File: config.mk
export PLATFORM = ihp-sg13g2
export DESIGN_NAME = ccip_tx_scheduler_flat
export DESIGN_NICKNAME = d
export VERILOG_FILES = /design/src/rtl/ccip_tx_scheduler_if.sv /design/src/rtl/ccip_tx_scheduler.sv /design/src/flat_wrapper.sv
export SDC_FILE = /design/constraint.sdc
export NUM_CORES = 1
export LEC_CHECK = 0
export ABC_CLOCK_PERIOD_IN_PS = 3400
export BUFFER_PORTS_ARGS = -buffer_cell sg13g2_buf_1
export CAP_MARGIN = 20
export CORE_MARGIN = 25
export CORE_UTILIZATION = 48
export CTS_CLUSTER_SIZE = 7
export DETAILED_ROUTE_END_ITERATION = 8
export PLACE_DENSITY = 0.85
export SKIP_CTS_REPAIR_TIMING = 1
export SYNTH_ARGS = -nofsm -noshare
export SYNTH_HDL_FRONTEND = slang
export SYNTH_SLANG_ARGS = --single-unit
File: constraint.sdc
create_clock -name clk -period 3.4 [get_ports clk]
set_input_delay 0.34 -clock clk [delete_from_list [all_inputs] [get_ports clk]]
set_output_delay 0.34 -clock clk [all_outputs]
set_load 0.02 [all_outputs]
File: src/rtl/ccip_tx_scheduler_if.sv
`default_nettype none
// ============================================================================
// Module   : ccip_tx_scheduler_if
// Brief    : Producer request bundle and endpoint-facing output of the c1 TX scheduler.
// Revision : 1.0
// ============================================================================
interface ccip_tx_scheduler_if #(
    parameter int NUM_PORTS         = 4,
    parameter int LMAX_NUM_OF_FLOWS = 1,
    parameter int RPC_W             = 64
);
    localparam int c_PORT_W = $clog2(NUM_PORTS);

    logic [NUM_PORTS-1:0]                        req_valid;
    logic [NUM_PORTS-1:0][RPC_W-1:0]             req_data;
    logic [NUM_PORTS-1:0][LMAX_NUM_OF_FLOWS-1:0] req_flow_id;
    logic [NUM_PORTS-1:0]                        req_ready;

    logic [RPC_W-1:0]             rpc_out;
    logic                         rpc_out_valid;
    logic [LMAX_NUM_OF_FLOWS-1:0] rpc_flow_id_out;
    logic [c_PORT_W-1:0]          rpc_port_out;

    modport master (
        output req_valid, req_data, req_flow_id,
        input  req_ready, rpc_out, rpc_out_valid, rpc_flow_id_out, rpc_port_out
    );

    modport slave (
        input  req_valid, req_data, req_flow_id,
        output req_ready, rpc_out, rpc_out_valid, rpc_flow_id_out, rpc_port_out
    );
endinterface
`default_nettype wire

File: src/rtl/ccip_tx_scheduler.sv
`default_nettype none
// ============================================================================
// Module   : ccip_tx_scheduler
// Brief    : Round-robin arbiter sharing CCI-P c1 among RPC producers, with almfull slack throttling.
// Revision : 1.0
// ============================================================================
module ccip_tx_scheduler #(
    parameter int NUM_PORTS         = 4,
    parameter int LMAX_NUM_OF_FLOWS = 1,
    parameter int ALMFULL_SLACK     = 8,
    parameter int RPC_W             = 64
) (
    input  wire logic           clk,
    input  wire logic           reset,
    input  wire logic           start,
    input  wire logic           sRx_c1TxAlmFull,
    ccip_tx_scheduler_if.slave  bus,
    output logic                throttled,
    output logic [31:0]         grant_cnt,
    output logic [31:0]         throttle_cycles
);
    localparam int         c_PORT_W    = $clog2(NUM_PORTS);
    localparam logic [3:0] c_SLACK     = 4'(ALMFULL_SLACK);
    localparam logic [1:0] c_IDLE      = 2'd0;
    localparam logic [1:0] c_RUN       = 2'd1;
    localparam logic [1:0] c_THROTTLED = 2'd2;

    logic [1:0]                   r_state;
    logic [1:0]                   w_next_state;
    logic                         r_throttled;
    logic [c_PORT_W-1:0]          r_rr_ptr;
    logic [3:0]                   r_slack_cnt;
    logic [3:0]                   w_next_slack;
    logic [RPC_W-1:0]             r_rpc_out;
    logic                         r_rpc_out_valid;
    logic [LMAX_NUM_OF_FLOWS-1:0] r_rpc_flow_id_out;
    logic [c_PORT_W-1:0]          r_rpc_port_out;
    logic [31:0]                  r_grant_cnt;
    logic [31:0]                  r_throttle_cycles;

    logic                         w_found;
    logic [c_PORT_W-1:0]          w_gnt_idx;
    logic [c_PORT_W-1:0]          w_cand;
    int                           w_idx;
    logic                         w_can_grant;
    logic                         w_grant;
    logic [NUM_PORTS-1:0]         w_req_ready;

    // First requester at or after rr_ptr, wrapping modulo NUM_PORTS.
    always_comb begin
        w_found   = 1'b0;
        w_gnt_idx = '0;
        w_idx     = 0;
        w_cand    = '0;
        for (int k = 0; k < NUM_PORTS; k++) begin
            w_idx = int'(r_rr_ptr) + k;
            if (w_idx >= NUM_PORTS) begin
                w_idx = w_idx - NUM_PORTS;
            end
            w_cand = c_PORT_W'(w_idx);
            if (!w_found && bus.req_valid[w_cand]) begin
                w_found   = 1'b1;
                w_gnt_idx = w_cand;
            end
        end
    end

    // FSM output process: grant enable and one-hot ready
    always_comb begin
        w_can_grant = start && (r_state == c_RUN) &&
                      !(sRx_c1TxAlmFull && (r_slack_cnt == c_SLACK));
        w_grant     = w_can_grant && w_found;
        w_req_ready = '0;
        if (w_grant) begin
            w_req_ready[w_gnt_idx] = 1'b1;
        end
    end

    always_comb begin
        w_next_slack = r_slack_cnt;
        if (!sRx_c1TxAlmFull) begin
            w_next_slack = '0;
        end else if (w_grant && (r_slack_cnt != c_SLACK)) begin
            w_next_slack = r_slack_cnt + 4'd1;
        end
    end

    // Throttle decision uses the slack count after this cycle's grant.
    always_comb begin
        w_next_state = r_state;
        if (!start) begin
            w_next_state = c_IDLE;
        end else begin
            case (r_state)
                c_IDLE:      w_next_state = c_RUN;
                c_RUN:       if (sRx_c1TxAlmFull && (w_next_slack == c_SLACK)) w_next_state = c_THROTTLED;
                c_THROTTLED: if (!sRx_c1TxAlmFull) w_next_state = c_RUN;
                default:     w_next_state = c_IDLE;
            endcase
        end
    end

    always_ff @(posedge clk or posedge reset) begin
        if (reset) begin
            r_state     <= c_IDLE;
            r_throttled <= 1'b0;
        end else begin
            r_state     <= w_next_state;
            r_throttled <= (w_next_state == c_THROTTLED);
        end
    end

    always_ff @(posedge clk or posedge reset) begin
        if (reset) begin
            r_rr_ptr          <= '0;
            r_slack_cnt       <= '0;
            r_rpc_out         <= '0;
            r_rpc_out_valid   <= 1'b0;
            r_rpc_flow_id_out <= '0;
            r_rpc_port_out    <= '0;
            r_grant_cnt       <= '0;
            r_throttle_cycles <= '0;
        end else begin
            r_slack_cnt     <= w_next_slack;
            r_rpc_out_valid <= w_grant;
            if (w_grant) begin
                r_rpc_out         <= bus.req_data[w_gnt_idx];
                r_rpc_flow_id_out <= bus.req_flow_id[w_gnt_idx];
                r_rpc_port_out    <= w_gnt_idx;
                r_grant_cnt       <= r_grant_cnt + 32'd1;
                r_rr_ptr          <= (w_gnt_idx == c_PORT_W'(NUM_PORTS - 1)) ? '0
                                                                             : w_gnt_idx + c_PORT_W'(1);
            end
            if ((r_state == c_THROTTLED) && (r_throttle_cycles != 32'hFFFF_FFFF)) begin
                r_throttle_cycles <= r_throttle_cycles + 32'd1;
            end
        end
    end

    assign bus.req_ready       = w_req_ready;
    assign bus.rpc_out         = r_rpc_out;
    assign bus.rpc_out_valid   = r_rpc_out_valid;
    assign bus.rpc_flow_id_out = r_rpc_flow_id_out;
    assign bus.rpc_port_out    = r_rpc_port_out;
    assign throttled           = r_throttled;
    assign grant_cnt           = r_grant_cnt;
    assign throttle_cycles     = r_throttle_cycles;
endmodule
`default_nettype wire
File: src/flat_wrapper.sv
// flat-port wrapper written by rule: the top's interface ports become plain ports
module ccip_tx_scheduler_flat 
#(
    parameter int NUM_PORTS         = 4,
    parameter int LMAX_NUM_OF_FLOWS = 1,
    parameter int ALMFULL_SLACK     = 8,
    parameter int RPC_W             = 64
)
  (clk, reset, start, sRx_c1TxAlmFull, throttled, grant_cnt, throttle_cycles, bus_req_valid, bus_req_data, bus_req_flow_id, bus_req_ready, bus_rpc_out, bus_rpc_out_valid, bus_rpc_flow_id_out, bus_rpc_port_out);
  ccip_tx_scheduler_if #(.NUM_PORTS(NUM_PORTS), .LMAX_NUM_OF_FLOWS(LMAX_NUM_OF_FLOWS), .RPC_W(RPC_W)) bus_i ();
  input  wire logic clk;
  input  wire logic reset;
  input  wire logic start;
  input  wire logic sRx_c1TxAlmFull;
  output logic throttled;
  output logic [31:0] grant_cnt;
  output logic [31:0] throttle_cycles;
  input wire logic [$bits(bus_i.req_valid)-1:0] bus_req_valid;
  input wire logic [$bits(bus_i.req_data)-1:0] bus_req_data;
  input wire logic [$bits(bus_i.req_flow_id)-1:0] bus_req_flow_id;
  output wire logic [$bits(bus_i.req_ready)-1:0] bus_req_ready;
  output wire logic [$bits(bus_i.rpc_out)-1:0] bus_rpc_out;
  output wire logic [$bits(bus_i.rpc_out_valid)-1:0] bus_rpc_out_valid;
  output wire logic [$bits(bus_i.rpc_flow_id_out)-1:0] bus_rpc_flow_id_out;
  output wire logic [$bits(bus_i.rpc_port_out)-1:0] bus_rpc_port_out;
  assign bus_i.req_valid = bus_req_valid;
  assign bus_i.req_data = bus_req_data;
  assign bus_i.req_flow_id = bus_req_flow_id;
  assign bus_req_ready = bus_i.req_ready;
  assign bus_rpc_out = bus_i.rpc_out;
  assign bus_rpc_out_valid = bus_i.rpc_out_valid;
  assign bus_rpc_flow_id_out = bus_i.rpc_flow_id_out;
  assign bus_rpc_port_out = bus_i.rpc_port_out;
  ccip_tx_scheduler #(.NUM_PORTS(NUM_PORTS), .LMAX_NUM_OF_FLOWS(LMAX_NUM_OF_FLOWS), .ALMFULL_SLACK(ALMFULL_SLACK), .RPC_W(RPC_W)) u_core (.clk(clk), .reset(reset), .start(start), .sRx_c1TxAlmFull(sRx_c1TxAlmFull), .bus(bus_i), .throttled(throttled), .grant_cnt(grant_cnt), .throttle_cycles(throttle_cycles));
endmodule
; Word level (Yosys, flattened, before mapping)
; Index checks and enable logic that the tools add are counted.
[totals]
ff_bits = 141
[classes]
n_addsub = 11
order_cmp = 10
n_eq_ne = 8
mux = 34
reduce_logical = 16
[ops]
columns = op, n
row1 = binary-select mux 64 bit (select 2 bit), 1
row2 = adder 32 x 1 -> 32 bit (second input constant), 2
row3 = 2-to-1 mux 64 bit, 1
row4 = != test 32 bit (second input constant), 1
row5 = 2-to-1 mux 2 bit, 12
row6 = < comparator 2 x 3 -> 1 bit (second input constant), 5
row7 = 2-to-1 mux 4 bit, 3
row8 = logical AND 1 bit, 11
row9 = binary-select mux 1 bit (select 2 bit), 5
row10 = 2-to-1 mux 1 bit, 10
row11 = >= comparator 3 bit (second input constant), 3
row12 = == test 4 bit (second input constant), 2
row13 = subtractor 2 x 1 -> 2 bit (second input constant), 4
row14 = adder 2 x 2 -> 3 bit (second input constant), 2
row15 = == test 2 bit (second input constant), 3
row16 = one-hot mux 2 bit (3 select lines), 1
row17 = adder 4 x 1 -> 4 bit (second input constant), 1
row18 = zero test 1 bit, 4
row19 = != test 4 bit (second input constant), 1
row20 = adder 2 x 1 -> 3 bit (second input constant), 1
row21 = >= comparator 2 x 3 -> 1 bit (second input constant), 1
row22 = adder 2 x 1 -> 2 bit (second input constant), 1
row23 = demux 1 bit (select 2 bit), 1
row24 = == test 2 x 1 -> 1 bit (second input constant), 1
row25 = other kinds (2), 2

; Logic depth before layout (Yosys ltp)
; Gate-level depths: netlist of run 1.
[depth]
depth_word = 24
ltp_mapped = 9

; Worst setup path before layout of run 1
; No wires, ideal clock.
[synth_timing]
kind = input to output
start = input bus_req_valid[0]
end = output bus_req_ready[1]
arrival_ns = 1.378
setup_slack_ns = 1.682
path_stages = 7
n_path_buf = 3
path_cell_list = mux2_1 -> a221oi_1 -> buf_1 -> buf_4 -> buf_2 -> nand2_1 -> nor2_1
[synth_via]
elab_chain_len = 17
word_cells_on_any_way = 29
[synth_lines]
columns = item, line_no
row1 = "start, declared", flat_wrapper.sv:18  ; input wire logic [$bits(bus_i.req_valid)-1:0] bus_req_valid;
row2 = binary-select mux 1 bit (select 2 bit), ccip_tx_scheduler.sv:61  ; if (!w_found && bus.req_valid[w_cand]) begin
row3 = 2-to-1 mux 1 bit (not written as such), ccip_tx_scheduler.sv:61
row4 = 2-to-1 mux 1 bit, ccip_tx_scheduler.sv:61
row5 = zero test 1 bit, ccip_tx_scheduler.sv:61
row6 = logical AND 1 bit, ccip_tx_scheduler.sv:61
row7 = 2-to-1 mux 1 bit, ccip_tx_scheduler.sv:61
row8 = zero test 1 bit, ccip_tx_scheduler.sv:61
row9 = logical AND 1 bit, ccip_tx_scheduler.sv:61
row10 = 2-to-1 mux 1 bit, ccip_tx_scheduler.sv:61
row11 = zero test 1 bit, ccip_tx_scheduler.sv:61
row12 = logical AND 1 bit, ccip_tx_scheduler.sv:61
row13 = 2-to-1 mux 2 bit, ccip_tx_scheduler.sv:61
row14 = < comparator 2 x 3 -> 1 bit (not written as such) or >= comparator 2 x 1 -> 1 bit (tied branches), ccip_tx_scheduler.sv:75  ; w_req_ready[w_gnt_idx] = 1'b1;
row15 = logical AND 1 bit (not written as such), ccip_tx_scheduler.sv:75
row16 = 2-to-1 mux 1 bit (not written as such), ccip_tx_scheduler.sv:75
row17 = demux 1 bit (select 2 bit), ccip_tx_scheduler.sv:75
row18 = 2-to-1 mux 4 bit (*), ccip_tx_scheduler.sv:74  ; if (w_grant) begin
row19 = "end, declared", flat_wrapper.sv:21  ; output wire logic [$bits(bus_i.req_ready)-1:0] bus_req_ready;
; Mark *: on every way between the ends. The rest lies on a longest branch, timed or not. The select of a mux whose other input is x is not followed.

; Worst setup path in the final report of run 1
[layout_timing]
start = register u_core.r_rr_ptr[1]
end = output bus_req_ready[3]
[layout_via]
elab_chain_len = 19
word_cells_on_any_way = 44
[layout_lines]
columns = item, line_no
row1 = "start, declared", ccip_tx_scheduler.sv:31  ; logic [c_PORT_W-1:0] r_rr_ptr;
row2 = "start signal, assigned", ccip_tx_scheduler.sv:131  ; r_rr_ptr <= (w_gnt_idx == c_PORT_W'(NUM_PORTS - 1)) ? '0
row3 = branches (longest 18 deep; another with adder 2 x 1 -> 3 bit), --
row4 = 2-to-1 mux 4 bit (*), ccip_tx_scheduler.sv:74
; Every way passes the cells marked *. The select of a mux whose other input is x is not followed.

==> metrics.txt, run 1 <==
gr ovfl total=0; width of the die=around 220 um; DR vias=~6000; CP Launch Point=u_core.r_rr_ptr[1]; DR WL Metal4=between 500 and 600 um; post-synthesis mux area share=0.281; final worst path period need=~2200 ps; terminus of the critical flop-to-flop path=u_core.bus.rpc_out[9]; DRC Markers=0; first-pass GRT wire length=between 50 and 60 mm; final hold vios=0; synth unique cells=29; layout cell share with drive strength beyond 1=0.0537; GPL Wtd Cong=0.653; #FFs+latches synth=140; WP data arrival=about 1900 ps; Clock Latency Late Sink=between 300 and 400 ps; XOR/XNOR Fraction of Synth Area=0.0668; post-synth top area cell=dfrbpq_1; Max Cap Violations=0; yosys warns=1; final setup violation count=0; Post-Synthesis Cells=about 530; initial antenna violation count=0; sequential cell area=about 6900 um^2; Avg Cell Area, Syn=about 25 um^2; die area=46700 um^2; Cell Pwr Density=~350 nW/um^2; I/O pins=405; row count=43; area grow syn2layout=35.3%; Metal2 Wirelength=18.4 mm; Startpoint Class=flop; Top FF cell, synth=dfrbpq_1; H-tree depth=5; Tightest Pin Transition=about 430 ps; Setup CP Type=reg -> out; Fmax achieved=0.454 GHz; RSZ-0062 raised after global routing=false; worst hold margin=~180 ps; Final HPWL DP=31.4 mm; iteration-0 DRC count of the detailed router=around 270; end of the critical path=bus_req_ready[3]; max-fanout violation count=1; status=finished, violations left; Slew Limit Fails=0; failing checks=max-fanout violations; Avg WL per Cell=36.1 um; Starting Density=0.493; CP Max Fanout=7; vias in the first global route=between 6000 and 7000; Routed WL=around 37 mm; IO Port Bufs=between 400 and 500; Clk pin slew, worst setup/hold paths=30 ps; Post-Syn Nets=roughly 800; fill count=approximately 1200; headroom to the max-slew limit=0.828; flop-to-flop setup slack=between 1000 and 1500 ps; Metal3 wire length=17.9 mm; Via density=around 6; clock skew=between 6 and 7 ps; Die Ht=between 200 and 250 um; required time worst endpoint=just over 3000 ps; Nets=~1300; Clock Tree Buf Depth=3; largest family of logic cells by synthesized area=multiplexers; largest net degree at the start of global routing=17; antenna viol nets, final=0; Max Used Layer=Metal4; complex-gate fraction of the synthesized area=0.0116; post-synthesis sequential area ratio=0.517; Reg2Reg Depth=6; VDD IR max=5660 uV; Antenna Cells=0; Synth area leaders=dfrbpq_1 (52%), mux4_1 (19%), mux2_1 (9.4%), xnor2_1 (5.4%), nand3_1 (2.3%); multi-input logic area=roughly 6100 um^2; share of the synthesized area in the top cell type=0.517; TNS Setup=0 ps; count leader, synth=dfrbpq_1; CTS buffer count=49; ratio of final minimum period to clock period=0.648; Hold Path Class=in -> reg; R2R Path Start=u_core.r_rr_ptr[1]; core area=approximately 27000 um^2; gr usage total=0.102; Static Leak=between 0.6 and 0.7 uW; root cell of the clock tree=buf_8; synthesized area=between 10000 and 15000 um^2; post-synthesis simple-gate area fraction=0.100; CTS sink cnt=140; CTS tree=done; CP endpoint kind=primary output; top cells by count, synth=dfrbpq_1 (140), mux2_1 (69), mux4_1 (65); DRT Pass-1 Iters=4; Tap Cells=0
==> routing by layer <==
metal   track usage  vias to the layer above
Metal5            0                        -
Metal3        0.175                      111
Metal4     0.000461                        0
Metal1            -                     3142
Metal2        0.238                     2725
==> cell usage in the layout (no fill, tap or decap), drive strengths merged, types with 3 or more instances in the layout <==
| master | n |
|---|---|
| a21oi | 8 |
| and2 | 6 |
| and3 | 4 |
| and4 | 7 |
| buf | 509 |
| dfrbpq | 140 |
| inv | 24 |
| mux2 | 69 |
| mux4 | 65 |
| nand2 | 27 |
| nand2b | 8 |
| nand3 | 33 |
| nand4 | 14 |
| nor2 | 15 |
| nor2b | 6 |
| nor3 | 9 |
| nor4 | 6 |
| o21ai | 6 |
| or3 | 3 |
| xnor2 | 49 |
| xor2 | 12 |
==> state kept, by name (all words and copies together), names as in the netlist <==
name and count:
u_core.grant_cnt 32, u_core.r_slack_cnt 4, u_core.bus.rpc_port_out 2, u_core.throttle_cycles 32, u_core.bus.rpc_out_valid 1, u_core.r_state 2, u_core.bus.rpc_flow_id_out 1, u_core.r_rr_ptr 2
u_core.bus.rpc_out 64
==> critical path: stages (launching register included) <==
cell and delay [ps]:
dfrbpq_1 250, mux2_1 190, a221oi_1 390, buf_1 230, nand2_1 180, nor2b_1 110
buf_1 150
==> per-stage QoR <==
step	total power, uW	worst slack, ps	instance area, um^2	cells	utilization
floorplan	3790	463	13300	533	-
global placement	4210	1260	16400	963	0.608
detailed placement	4250	1200	16400	963	0.608
CTS	6250	1170	17900	1024	0.666
global route	6430	1020	17900	1024	0.666
finish	6210	1200	17900	1024	0.666
==> area by class of cell <==
type | count | area share
flip-flops and latches | 140 | 0.382
multi-input cells | 351 | 0.340
repair buffers | 460 | 0.186
clock buffers | 49 | 0.0839
clock inverters | 12 | 0.00364
inverters | 12 | 0.00364
==> cell families after synthesis <==
kind of cell | Yosys count
DFF | 140
and+or+nand+nor | 140
muxes | 134
xor gates and xnor gates | 61
buffers and inverters | 42
AOI/OAI and AO/OA | 16
==> power breakdown <==
group	total, uW	switching, uW	internal, uW
clock	1980	578	1400
combinational	1400	669	727
sequential	2840	142	2690
==> worst min-delay path by stage <==
stage	start	endpoint	slack [ps]	depth (start not counted)
after floorplan	u_core.r_slack_cnt[0]	u_core.r_slack_cnt[0]	310	2
after global placement	u_core.grant_cnt[31]	u_core.grant_cnt[31]	270	1
after detailed placement	u_core.grant_cnt[20]	u_core.grant_cnt[20]	280	1
after CTS	start	u_core.r_state[0]	170	2
after global routing	start	u_core.r_state[0]	160	2
final	start	u_core.r_state[0]	180	2
(Power assumes the default switching activity.)
==> run 2: changes to the inputs <==
--- a/config.mk
+++ b/config.mk
@@ -5,14 +5,14 @@
 export SDC_FILE = /design/constraint.sdc
 export NUM_CORES = 1
 export LEC_CHECK = 0
-export ABC_CLOCK_PERIOD_IN_PS = 3400
+export ABC_CLOCK_PERIOD_IN_PS = 1900
 export BUFFER_PORTS_ARGS = -buffer_cell sg13g2_buf_1
 export CAP_MARGIN = 20
 export CORE_MARGIN = 25
-export CORE_UTILIZATION = 48
+export CORE_UTILIZATION = 43
 export CTS_CLUSTER_SIZE = 7
 export DETAILED_ROUTE_END_ITERATION = 8
-export PLACE_DENSITY = 0.85
+export PLACE_DENSITY = 0.8
 export SKIP_CTS_REPAIR_TIMING = 1
 export SYNTH_ARGS = -nofsm -noshare
 export SYNTH_HDL_FRONTEND = slang
==> constraint.sdc (replaced) <==
create_clock -name clk -period 1.9 [get_ports clk]
set_input_delay 0.19 -clock clk [delete_from_list [all_inputs] [get_ports clk]]
set_output_delay 0.19 -clock clk [all_outputs]
set_load 0.02 [all_outputs]
==> run 2 against run 1 <==
The flow still finishes with violations (max-fanout violations). Register-to-register slack lost 1200 ps. Setup slack lost 1100 ps. Via count grew 2.1%. Clock skew shrank 0.98 ps. Global-route usage shrank 0.51 points. Non-clock buffer count grew 11. Sequential power grew 79%. Final cell count grew 1.1%. Wire length grew 3.1%. Critical path type unchanged.
==> metrics.txt, run 2 (synthesized netlist as in run 1, its figures left out) <==
ratio of final minimum period to clock period=0.963; final setup violation count=0; VDD IR max=around 6300 uV; Worst path max stage delay=roughly 230 ps; non-filler cells, final=~1000; Metal2 Wirelength=roughly 19 mm; critical path buffer and inverter count=3; Hold Path Class=in -> reg; largest net degree at the start of global routing=17; CP dominant cell by count=buf_1; Max Used Layer=Metal4; status=finished, violations left; Post-Place Cells=974; Startpoint Class=flop; Fmax achieved=around 0.55 GHz; Nets=between 1000 and 1500; CTS sink cnt=140; Clock Latency Late Sink=about 370 ps; core area=roughly 30000 um^2; row count=46; Setup CP Type=reg -> out; Via density=about 5.9; delay-heaviest family, CP=buffers and inverters; die area=50900 um^2; Starting Density=0.436; most frequent cells in the layout=buf_1 (453), dfrbpq_1 (140), mux2_1 (69), mux4_1 (65), xnor2_1 (49); H-tree depth=5; Antenna Cells=0; CP cell instances=mux2_1, a221oi_1, buf_8, buf_1, nand2_2, nor2_1, buf_1; CP Max Fanout=8; vias in the first global route=between 6000 and 7000; CTS buffer count=just under 50; Post-DP Area=~17000 um^2; Cell Pwr Density=~600 nW/um^2; Die Ht=roughly 230 um; iteration-0 DRC count of the detailed router=294; Clock Tree Buf Depth=3; first-pass GRT wire length=between 50 and 60 mm; setup slack after placement=~110 ps; max FFs per register=64; antenna viol nets, final=0; Final HPWL DP=about 32 mm; clock skew=5.76 ps; required time worst endpoint=around 1700 ps; Clk pin slew, worst setup/hold paths=20 ps; final hold vios=0; initial antenna violation count=0; Max Cap Violations=0; Routed WL=about 38 mm; failing checks=max-fanout violations; Avg WL per Cell=approximately 37 um; gr usage total=0.0968; DR vias=about 6000; headroom to the max-slew limit=0.851; I/O pins=between 400 and 500; width of the die=226 um; DRC Markers=0; Static Leak=about 0.9 uW; WP data arrival=between 1500 and 2000 ps; Tot Pwr=roughly 11000 uW; worst hold margin=around 33 ps; Metal3 wire length=between 15 and 20 mm; CTS tree=done; DR WL Metal4=approximately 1.0 mm; CP endpoint kind=primary output; area grow syn2layout=36.7%; gr ovfl total=0; root cell of the clock tree=buf_8; max-fanout violation count=1; post-route worst setup slack=69.9 ps; most common cell after layout, fill and taps aside=buf_1; layout cell share with drive strength beyond 1=0.0715; final worst path period need=~1800 ps; DRT Pass-1 Iters=4; Tap Cells=0; post-route cell area=18100 um^2; IO Port Bufs=between 400 and 500; CP max-delay cell=dfrbpq_1; Slew Limit Fails=0; GPL Wtd Cong=roughly 0.67; Tightest Pin Transition=374 ps
==> run 2: changes by cell type in the layout (fill, tap and decap cells not counted) <==
cell,before,now
buf_1,457,453
buf_2,3,10
buf_4,0,5
buf_8,33,36
inv_1,24,22
inv_2,0,2
nand2_1,27,26
nand2_2,0,1
nor2b_1,6,5
nor2b_2,0,1
==> run 2: report_power, final <==
group	switching [uW]	internal, uW	total (uW)
Sequential	246	4820	5070
Combinational	1210	1350	2560
Clock	1060	2510	3570
==> run 2: layer usage <==
layer / global-route usage / vias to the layer above
Metal2: 0.228 / 2798
Metal1: - / 3170
Metal3: 0.164 / 133
Metal4: 0.00189 / 0
Metal5: 0 / -
==> run 2: worst reg2reg max path, stage by stage, from the launching register on <==
cell      delay, ps
dfrbpq_1        240
nand4_1         200
nor4_2          210
nand3_1         230
nor4_2          390
nand4_1         210
xnor2_1         120
==> run 2: final cells by class <==
| class | instances | area, um^2 |
|---|---|---|
| fill | 1495 | 12300 |
| inverter | 12 | 68.9 |
| clock inverter | 12 | 65.3 |
| sequential | 140 | 6860 |
| clock buffer | 49 | 1500 |
| timing repair buffer | 471 | 3520 |
| multi-input combinational | 351 | 6100 |
==> run 2: worst paths after layout <==
check                                     start               endpoint  slack (ps)  cells after the start
hold / removal                            start      u_core.r_state[0]          30                      2
hold reg to reg            u_core.grant_cnt[31]   u_core.grant_cnt[31]         280                      1
setup / recovery             u_core.r_rr_ptr[1]       bus_req_ready[1]          70                      7
setup reg to reg            u_core.grant_cnt[3]   u_core.grant_cnt[31]         180                      6
max in group asynchronous                 reset   u_core.grant_cnt[10]        1170                      5
min in group asynchronous                 reset  u_core.bus.rpc_out[3]         130                      2
==> run 2: per-stage QoR <==
stage / setup TNS [ps] / utilization
after global placement: 0 / 0.544
after global routing: -45.1 / 0.596
after detailed placement: 0 / 0.544
after CTS: -19.1 / 0.596
final: 0 / 0.596
after floorplan: 0 / -
==> run 3: changes to the inputs <==
--- a/config.mk
+++ b/config.mk
@@ -5,14 +5,15 @@
 export SDC_FILE = /design/constraint.sdc
 export NUM_CORES = 1
 export LEC_CHECK = 0
-export ABC_CLOCK_PERIOD_IN_PS = 1900
+export ABC_CLOCK_PERIOD_IN_PS = 1700
 export BUFFER_PORTS_ARGS = -buffer_cell sg13g2_buf_1
 export CAP_MARGIN = 20
 export CORE_MARGIN = 25
-export CORE_UTILIZATION = 43
+export CORE_UTILIZATION = 48
 export CTS_CLUSTER_SIZE = 7
 export DETAILED_ROUTE_END_ITERATION = 8
-export PLACE_DENSITY = 0.8
+export PLACE_DENSITY = 0.85
+export REMOVE_ABC_BUFFERS = 1
 export SKIP_CTS_REPAIR_TIMING = 1
 export SYNTH_ARGS = -nofsm -noshare
 export SYNTH_HDL_FRONTEND = slang
==> constraint.sdc (replaced) <==
create_clock -name clk -period 1.7 [get_ports clk]
set_input_delay 0.17 -clock clk [delete_from_list [all_inputs] [get_ports clk]]
set_output_delay 0.17 -clock clk [all_outputs]
set_load 0.02 [all_outputs]
==> run 3 against run 2 <==
The run still ends with max-fanout violations unresolved. Clock skew fell by 2.4 ps. Global-route usage rose by 0.75 points. Wire length rose by 1.0%. Largest cell class unchanged.
==> metrics.txt, run 3 (synthesized netlist as in run 1, its figures left out) <==
Clk pin slew, worst setup/hold paths=approximately 30 ps; first-pass GRT wire length=roughly 54 mm; Clock Tree Buf Depth=3; IO Port Bufs=approximately 400; Setup CP Type=reg -> reg; area grow syn2layout=39.2%; core area=around 27000 um^2; I/O pins=slightly above 400; delay-heaviest family, CP=multiplexers; Static Leak=0.690 uW; worst hold margin=~49 ps; CP cell instances=mux2_1, a221oi_1, buf_8, buf_4, buf_8, buf_8, mux4_1, mux2_1; Worst path max stage delay=270 ps; Routed WL=38.5 mm; max-fanout violation count=1; failing checks=max-fanout violations; final hold vios=0; headroom to the max-slew limit=0.853; most common cell after layout, fill and taps aside=buf_1; layout cell share with drive strength beyond 1=0.0943; Avg WL per Cell=approximately 37 um; GPL Wtd Cong=about 0.7; Nets=approximately 1300; final worst path period need=around 1600 ps; DRT Pass-1 Iters=4; Starting Density=0.493; VDD IR max=around 9400 uV; CTS buffer count=49; Die Ht=about 220 um; required time worst endpoint=about 1900 ps; Post-Place Cells=about 980; antenna viol nets, final=0; Clock Latency Late Sink=360 ps; die area=~47000 um^2; root cell of the clock tree=buf_8; Startpoint Class=flop; Max Cap Violations=0; Core Util, Final=0.686; Tightest Pin Transition=between 300 and 400 ps; fill count=1131; non-filler cells, final=around 1100; status=finished, violations left; Final HPWL DP=around 33 mm; DRC Markers=0; Fmax achieved=~0.62 GHz; WP data arrival=roughly 1900 ps; DR vias=approximately 6100; Tap Cells=0; CP endpoint kind=flop; initial antenna violation count=0; clock skew=3.31 ps; CTS sink cnt=140; post-route worst setup slack=about 86 ps; final setup violation count=0; H-tree depth=5; gr usage total=0.104; iteration-0 DRC count of the detailed router=between 300 and 400; Slew Limit Fails=0; width of the die=around 220 um; Cell Pwr Density=687 nW/um^2; gr ovfl total=0; ratio of final minimum period to clock period=0.950; vias in the first global route=around 6500; Antenna Cells=0; row count=43; critical path buffer and inverter count=4; CP Max Fanout=8; Via density=around 5.8; max FFs per register=between 60 and 70; Hold Path Class=in -> reg; largest net degree at the start of global routing=17; most frequent cells in the layout=buf_1 (445), dfrbpq_1 (139), mux2_1 (69), mux4_1 (65), xnor2_1 (49); setup slack after placement=-16.6 ps; CP max-delay cell=mux4_1; CTS tree=done; CP dominant cell by count=buf_8
run 3: changes by cell type in the layout (fill, tap and decap cells not counted), sizes merged:
| cell | previous run | this run |
|---|---|---|
| buf | 520 | 534 |
| dlygate4sd3 | 0 | 1 |
run 3: final timing paths:
path / cells past startpoint / from / slack, ps / to
min reg2reg: 1 / u_core.grant_cnt[31] / 270 / u_core.grant_cnt[31]
min: 3 / sRx_c1TxAlmFull / 50 / u_core.r_state[1]
max: 8 / u_core.r_rr_ptr[1] / 90 / u_core.bus.rpc_out[40]
max in group asynchronous: 4 / reset / 980 / u_core.bus.rpc_out[12]
min in group asynchronous: 3 / reset / 330 / u_core.throttle_cycles[1]
max reg2reg: 8 / u_core.r_rr_ptr[1] / 90 / u_core.bus.rpc_out[40]
run 3: per-layer routing:
layer | routed length (um) | vias to the layer above | share of wire | track usage
Metal3 | 18700 | 101 | 0.49 | 0.181
Metal2 | 19200 | 2803 | 0.50 | 0.242
Metal4 | 594 | 0 | 0.015 | 0
Metal5 | 0 | - | 0 | 0
Metal1 | - | 3200 | - | -
run 3: stage by stage:
step / TNS, ps / total power, uW / area (um^2)
after floorplan: -569600 / 8440 / 13000
after global placement: 0 / 8590 / 16700
after detailed placement: -117 / 8660 / 16700
after CTS: -321 / 12700 / 18300
after global routing: -1.25 / 13100 / 18500
final: 0 / 12700 / 18500
run 3: area by class of cell:
cell class                      instances  area [um^2]  share of cell area
Timing Repair Buffer                  486         3840               0.208
Sequential cell                       140         6860               0.372
Clock inverter                         12         65.3             0.00354
Multi-Input combinational cell        351         6120               0.332
Clock buffer                           49         1500              0.0815
Inverter                               12         65.3             0.00354
run 3: worst min-delay path, cell delays in order:
cell and delay [ps]:
buf_1 100, nand3_1 60, o21ai_1 40
run 3: report_power, final:
group / total [uW] / switching [uW] / internal (uW)
combinational: 3000 / 1420 / 1580
sequential: 5690 / 295 / 5390
clock: 3990 / 1190 / 2810
total: 12700 / 2900 / 9770
